File: config.mk
export PLATFORM = asap7
export DESIGN_NAME = s2p_arbiter
export DESIGN_NICKNAME = d
export VERILOG_FILES = /design/src/rtl/s2p_arbiter.sv
export SDC_FILE = /design/constraint.sdc
export NUM_CORES = 1
export LEC_CHECK = 0
export BUFFER_PORTS_ARGS = -buffer_cell BUFx2_ASAP7_75t_R
export CORE_ASPECT_RATIO = 1.75
export CORE_UTILIZATION = 46
export CORNER = BC
export CTS_CLUSTER_SIZE = 40
export DETAILED_ROUTE_END_ITERATION = 8
export HOLD_SLACK_MARGIN = 15.0
export PLACE_DENSITY_LB_ADDON = 0.25
export SETUP_SLACK_MARGIN = 2.0
export SYNTH_ARGS = -nofsm -noshare
export SYNTH_HDL_FRONTEND = slang
export SYNTH_SLANG_ARGS = --single-unit
File: constraint.sdc
# times in ps, capacitances in fF
create_clock -name clk -period 294 [get_ports clk]
set_input_delay 44.1 -clock clk [delete_from_list [all_inputs] [get_ports clk]]
set_output_delay 44.1 -clock clk [all_outputs]
set_load 5 [all_outputs]
File: src/rtl/s2p_arbiter.sv
// s2p_arbiter: round-robin arbiter that feeds beat pairs from N_REQ requesters into one shared
// serial-to-parallel packer. Defining S2P_ARB_TIMEOUT_EN adds a second-beat timeout that flushes the pair.

module s2p_arbiter #(
   parameter int DATA_W  = 32,
   parameter int N_REQ   = 4,
   parameter int TIMEOUT = 16
) (
   input  logic                     clk,
   input  logic                     rst,
   input  logic [N_REQ*DATA_W-1:0]  req_data,
   input  logic [N_REQ-1:0]         req_valid,
   output logic [N_REQ-1:0]         req_ready,
   input  logic                     abort,
   output logic [DATA_W-1:0]        s2p_data,
   output logic                     s2p_valid,
   output logic                     s2p_clear,
   output logic [$clog2(N_REQ)-1:0] o_src,
   output logic                     o_pair_done,
   output logic                     o_drop
);

   localparam int IDX_W = $clog2(N_REQ);
   localparam int CW    = IDX_W + 1;

   typedef enum logic [1:0] {IDLE, FIRST, SECOND, FLUSH} state_t;

   state_t           state;
   state_t           next_state;
   logic [IDX_W-1:0] grant;
   logic [IDX_W-1:0] last_grant;
   logic [IDX_W-1:0] rr_pick;
   logic [IDX_W-1:0] src_q;
   logic [CW-1:0]    cand;
   logic             rr_found;
   logic             busy;
   logic             beat;
   logic             timeout_hit;
   logic             pair_done_q;

   if (N_REQ < 2 || N_REQ > 8 || TIMEOUT < 2 || TIMEOUT > 255) begin : g_bad_param
      $error("s2p_arbiter: N_REQ must be 2..8 and TIMEOUT 2..255");
   end

   // Handshake: a beat moves when req_valid[k] and req_ready[k] are both high in the same cycle;
   // req_ready follows req_valid combinationally for the granted requester only.
   assign busy = (state == FIRST || state == SECOND) && !rst;
   assign beat = busy && req_valid[grant] && !abort;

   // Round-robin search starting just after the previous owner.
   always_comb begin
      rr_pick  = last_grant;
      rr_found = 1'b0;
      cand     = '0;
      for (int i = 1; i <= N_REQ; i++) begin
         cand = CW'(last_grant) + CW'(i);
         if (cand >= CW'(N_REQ)) cand = cand - CW'(N_REQ);
         if (!rr_found && req_valid[cand[IDX_W-1:0]]) begin
            rr_found = 1'b1;
            rr_pick  = cand[IDX_W-1:0];
         end
      end
   end

`ifdef S2P_ARB_TIMEOUT_EN
   localparam logic [7:0] TO_LAST = 8'(TIMEOUT - 1);
   logic [7:0] idle_cnt;

   always_ff @(posedge clk) begin
      if (rst) begin
         idle_cnt <= '0;
      end else if (state == FIRST && beat) begin
         idle_cnt <= '0;
      end else if (state == SECOND && !beat) begin
         idle_cnt <= idle_cnt + 8'd1;
      end
   end

   // A beat in the expiry cycle wins, so the check is gated by !beat.
   assign timeout_hit = (state == SECOND) && !beat && !abort && (idle_cnt == TO_LAST);
`else
   assign timeout_hit = 1'b0;
`endif

   always_comb begin
      next_state       = state;
      req_ready        = '0;
      req_ready[grant] = beat;
      s2p_valid        = beat;
      s2p_data         = req_data[grant*DATA_W +: DATA_W];
      s2p_clear        = rst || (state == FLUSH);
      o_drop           = (state == FLUSH) && !rst;
      case (state)
         IDLE: begin
            if (rr_found) next_state = FIRST;
         end
         FIRST: begin
            if (abort)     next_state = FLUSH;
            else if (beat) next_state = SECOND;
         end
         SECOND: begin
            if (abort)            next_state = FLUSH;
            else if (beat)        next_state = IDLE;
            else if (timeout_hit) next_state = FLUSH;
         end
         FLUSH: begin
            next_state = IDLE;
         end
         default: next_state = IDLE;
      endcase
   end

   always_ff @(posedge clk) begin
      if (rst) begin
         state       <= IDLE;
         grant       <= '0;
         last_grant  <= IDX_W'(N_REQ - 1);
         src_q       <= '0;
         pair_done_q <= 1'b0;
      end else begin
         state       <= next_state;
         pair_done_q <= 1'b0;
         case (state)
            IDLE: begin
               if (rr_found) grant <= rr_pick;
            end
            SECOND: begin
               if (beat) begin
                  last_grant  <= grant;
                  src_q       <= grant;
                  pair_done_q <= 1'b1;
               end
            end
            FLUSH: begin
               last_grant <= grant;
            end
            default: ;
         endcase
      end
   end

   assign o_src       = src_q;
   assign o_pair_done = pair_done_q;

endmodule

### Word-level counts from Yosys, hierarchy flattened

Cells that the tools add are included.

* flip-flop bits (word level): 9
* latch bits: 0
* RAM bits: 0
* bits in read-only memories: 0
* input port bits: 135
* logic and storage cells: 88
* memories kept: 0

* add/subtract/negate cells: 8
* multipliers: 0
* divide/modulo/power cells: 0
* order comparisons: 10
* eq/ne operators: 7
* shift-type cells: 1
* muxes and demuxes: 33
* bitwise gates (word level): 2
* reduce and logical (&&, ||, !) cells: 22

Operator list (number)
* indexed part select 128 x 8 -> 32 bit: 1
* 2-to-1 mux 2 bit: 14
* < comparator 2 x 3 -> 1 bit (second input constant): 5
* >= comparator 3 bit (second input constant): 4
* 2-to-1 mux 1 bit: 11
* binary-select mux 1 bit (select 2 bit): 5
* logical AND 1 bit: 8
* case mux 2 bit (4 select lines): 1
* subtractor 2 x 1 -> 2 bit (second input constant): 4
* adder 2 x 2 -> 3 bit (second input constant): 2
* != test 3 bit (second input constant): 2
* AND reduction 2 bit: 3
* logical NOT 1 bit: 5
* AND 4 bit: 1
* equality test 2 bit (second input constant): 2
* != test 2 bit (second input constant): 2
* case mux 2 bit (2 select lines): 1
* adder 2 x 1 -> 3 bit (second input constant): 1
* adder 2 x 3 -> 3 bit (second input constant): 1
* AND reduction 3 bit: 1
* demux 1 bit (select 2 bit): 1
* equality test 2 x 1 -> 1 bit (second input constant): 1
* >= comparator 2 x 1 -> 1 bit (second input constant): 1
* logical NOT 2 bit: 1
* 4 further kinds: 5

### Depth between registers and ports, before layout

* word-level depth: 17
* gate-level depth with buffers: 7

### Worst setup path before layout

Ideal clock, no wire load.

* path kind: in2out
* start: input port req_valid[2]
* end: output port req_ready[0]
* data arrival time: 193.7 ps
* setup slack: 56.2 ps
* stages on the path: 7
* buffers on the path: 2
* cell sequence: BUFx4f > NAND2x1 > OA211x2 > OR4x1 > BUFx6f > AOI21x1 > AND3x2

* longest elaborated chain between the ends: 5

Ends and longest elaborated chain
* start: declaration: RTL line 12 `input logic [N_REQ-1:0] req_valid,`
* binary-select mux 1 bit (select 2 bit): RTL line 48 `assign beat = busy && req_valid[grant] && !abort;`
* 2-to-1 mux 1 bit (implied by the code): RTL line 48
* logical AND 1 bit (2 in series): RTL line 48
* net s2p_valid: RTL line 16 `output logic s2p_valid,`
* AND 4 bit (no line)
* end: declaration: RTL line 13 `output logic [N_REQ-1:0] req_ready,`

The timed path passes the listed nets, and every way through them passes these cells. The select of a mux whose other input is x is not followed.

### Worst setup path in the final report

* start: register grant[1]
* end: output port req_ready[1]

* longest elaborated chain between the ends: 5
* elaborated cells on any way between the ends: 10
* those cells by class: order compare (2); mux (4); bitwise (1); reduce/logical (3)

Ends and longest elaborated chain
* start: declaration: RTL line 30 `logic [IDX_W-1:0] grant;`
* start signal: assignment: RTL line 125 `if (rr_found) grant <= rr_pick;`
* < comparator 2 x 3 -> 1 bit (implied by the code) (tied with other cells): RTL line 88 `req_ready[grant] = beat;`
* logical AND 1 bit (implied by the code) / 2-to-1 mux 1 bit (equally long branches): RTL line 88, 48
* 2-to-1 mux 1 bit (implied by the code) / logical AND 1 bit (equally long branches): RTL line 88, 48
* demux 1 bit (select 2 bit) / logical AND 1 bit (equally long branches): RTL line 88, 48
* AND 4 bit (no line) (*)

Mark *: on every way between the ends. The rest lies on a longest branch, timed or not. The select of a mux whose other input is x is not followed.

==> summary.txt <==
Power and ir drop
  • Sequential fraction of design power: 11.1%
  • Clock share of power: 5.1%
  • Sw Share: 45.65%
  • Leak: 30.17 nW
  • Net Switching: 0.0003054 W
  • Logic pwr share: 83.8%
  • Pint: about 0.00036 W
  • Pwr dens: 15500 mW/mm^2
  • VDD IR max: 0.003216 V
  • Tot Pwr: 0.0006690 W

Synthesis
  • FF+latch count, synth: 9
  • Synth area leaders: AO21x1 (21%), AND2x2 (19%), OA21x2 (12%)
  • Largest area contributor in the netlist: AO21x1
  • Syn Nets: 449
  • Mapped Area: 29.60 sq um
  • Yosys cell types: 22
  • Asr flop ratio synth: 0%
  • Sequential share of the synthesized area: around 8.9%
  • Top-count cell post-synth: AO21x1
  • Yosys Warn Count: 1
  • Most used flip-flop cell after synthesis: DFFHQNx1
  • Cell count after synthesis: 314
  • Post-synth top area share: 20.69%
  • Top cells by count, synth: AO21x1 (70), AND2x2 (64), OA21x2 (34), OR2x2 (34), BUFx2 (25)
  • Avg Inst Size Synth: 0.09426 sq um

STA
  • Setup_tns: 0 ps
  • Fmax: ~3500 MHz
  • Least-Margin Pin Slew: 91.54 ps
  • Crit share post-route: 97.08%
  • Skew final: 1.754 ps
  • Fin. Hold Viols: 0
  • Slew headroom: between 70% and 80%
  • Min Tclk post-route: 285.4 ps
  • Final setup vio count: 0
  • RSZ-0062 raised after global routing: false
  • Slew Limit Fails: 0

Floorplanning
  • Die Height: 12.61 um
  • Row count: 39
  • Boundary pin count: around 180
  • Initial Util: 46.89%
  • Die width: 8.063 um
  • Core area: 63.12 sq um
  • Die ar.: 101.7 sq um

Clock network
  • Inserted Clock Buffers: 3
  • # clock sinks: 9
  • Clk Latency, worst-skew pair: around 28 ps
  • Clock slew at reported path FFs: about 14 ps
  • Clk buf depth: 2
  • Clock tree from TritonCTS: built
  • Clock Tree Root: BUFx2
  • H-tree Lvls: 1

Min path
  • HP Class: input port to flop
  • Min-delay src: abort

Job
  • Max-Cap Viols: 0

Status
  • Outcome: completed

Critical path
  • CP Launch Type: flop
  • Reg-to-Reg Start: grant[1]
  • Critical Path Start: grant[1]
  • Kind of critical path: flop to output pin
  • CP Data Arrival Time: 241 ps
  • Crit path max fanout: 7
  • Worst-path cell chain: OA211x2 > OR4x1 > AOI21x1 > AND3x2 > BUFx2
  • Worst EP required: 250 ps
  • Worst Setup End Kind: output pin
  • CP Buf/Inv Count: 1
  • CP peak stage delay: 55 ps
  • R2R setup slack: ~100 ps
  • Crit path max-delay family: compound AO/OA/AOI/OAI gates
  • Slowest-stage cell, CP: DFFHQNx1

Routing
  • Vias/cell: slightly above 6
  • Starting DRT DRC Count: 88
  • First-pass DRT Iterations: 3
  • Drt drc: 0
  • DR vias: 3418
  • Final ANT Viol Nets: 0
  • Detailed Route WL: 943 um
  • WL/cell: 1.721 um

Finish
  • Share of layout cells above drive strength 1: around 70%
  • Final Util: 68.38%
  • Diodes inserted: 0
  • Cell area after layout: roughly 43 sq um
  • Area growth from synthesis to layout: 45.81%
  • Post-layout nets: 606

Global route
  • Global-route wire length before repair: 1.488 mm
  • Grt total ovfl: 0
  • GRT Total Usage: 10.99%
  • Largest net degree at the start of global routing: 70
  • Number of global-route vias before repair: 3335

Placement
  • Routability congestion estimate: 0.5807
  • Area post-placement: 42.82 sq um
  • HPWL after DPL: 778.5 um
  • Buffers on Ports: 176
## worst min-delay path: cells and delay by family
family	cells	cell delay, ps
buffers and inverters	1	13
AND/OR/NAND/NOR	1	11
AO/OA/AOI/OAI	1	15
## power by group through the flow
stage / clock network, W / logic (W) / registers, W
floorplan: 0 / 0.000461 / 0.0000640
global placement: 0 / 0.000558 / 0.0000753
detailed placement: 0 / 0.000562 / 0.0000755
CTS: 0.0000345 / 0.000563 / 0.0000740
global route: 0.0000364 / 0.000581 / 0.0000754
finish: 0.0000342 / 0.000560 / 0.0000744
## cell families after synthesis
logic type | Yosys count | share of synthesized area [%]
and+or+nand+nor | 147 | 44.68
DFF | 9 | 8.867
AOI/OAI and AO/OA | 113 | 35.96
buffers and inverters | 45 | 10.49
## worst paths after layout
| path | end | depth (start not counted) |
|---|---|---|
| worst max-delay path | req_ready[1] | 5 |
| worst min-delay path | state[0] | 3 |
| worst max register to register | last_grant[1] | 4 |
| worst min register to register | o_src[0] | 2 |
## placed cells by master (no fill, tap or decap)
master and n:
AND2x2 64, AND3x1 5, AND3x2 4, AND4x1 4, AND5x1 1, AO21x1 70
AO32x1 2, AOI21x1 2, BUFx2 180, BUFx3 3, BUFx4f 1, BUFx6f 1
DFFHQNx1 8, DFFHQNx2 1, INVx1 15, INVx3 1, NAND2x1 6, NAND3x1 1
NOR2x1 3, OA211x2 5, OA21x2 34, OR2x2 34, OR3x1 15, OR4x1 10
## per-stage QoR
step	cells	setup slack, ps	hold WS [ps]
CTS	548	2.454	43.16
global route	548	3.107	42.78
detailed placement	544	34.75	52.10
finish	548	8.586	43.45
global placement	544	36.51	51.94
floorplan	314	56.21	56.41
## state kept, by name, summed over array words and instances (netlist names)
| register | count |
|---|---|
| grant | 2 |
| last_grant | 2 |
| o_src | 2 |
| state | 2 |
| o_pair_done | 1 |
## metal layers
layer / vias to the layer above / GRT usage [%] / wire length [um]
M2: 1653 / 21.18 / 285
M7: - / 0 / 0
M4: 109 / 3.339 / 107
M1: 1386 / - / -
M6: 0 / 0 / 0
M3: 270 / 22.17 / 438
M5: 0 / 7.234 / 110
## timing repair
action,4_1_cts,5_1_grt
resized for setup,0,3
endpoints found under the setup margin,0,34
hold buffers,0,0
setup buffers,0,0
## final cells by class
type                            instances  area, sq um
Clock buffer                            4       0.2916
Sequential cell                         9        2.639
Timing Repair Buffer                  181        13.36
Multi-Input combinational cell        260        23.87
Tap cell                               78        2.274
Fill cell                             394        19.96
Inverter                               16       0.7290
(Power assumes the default switching activity.)
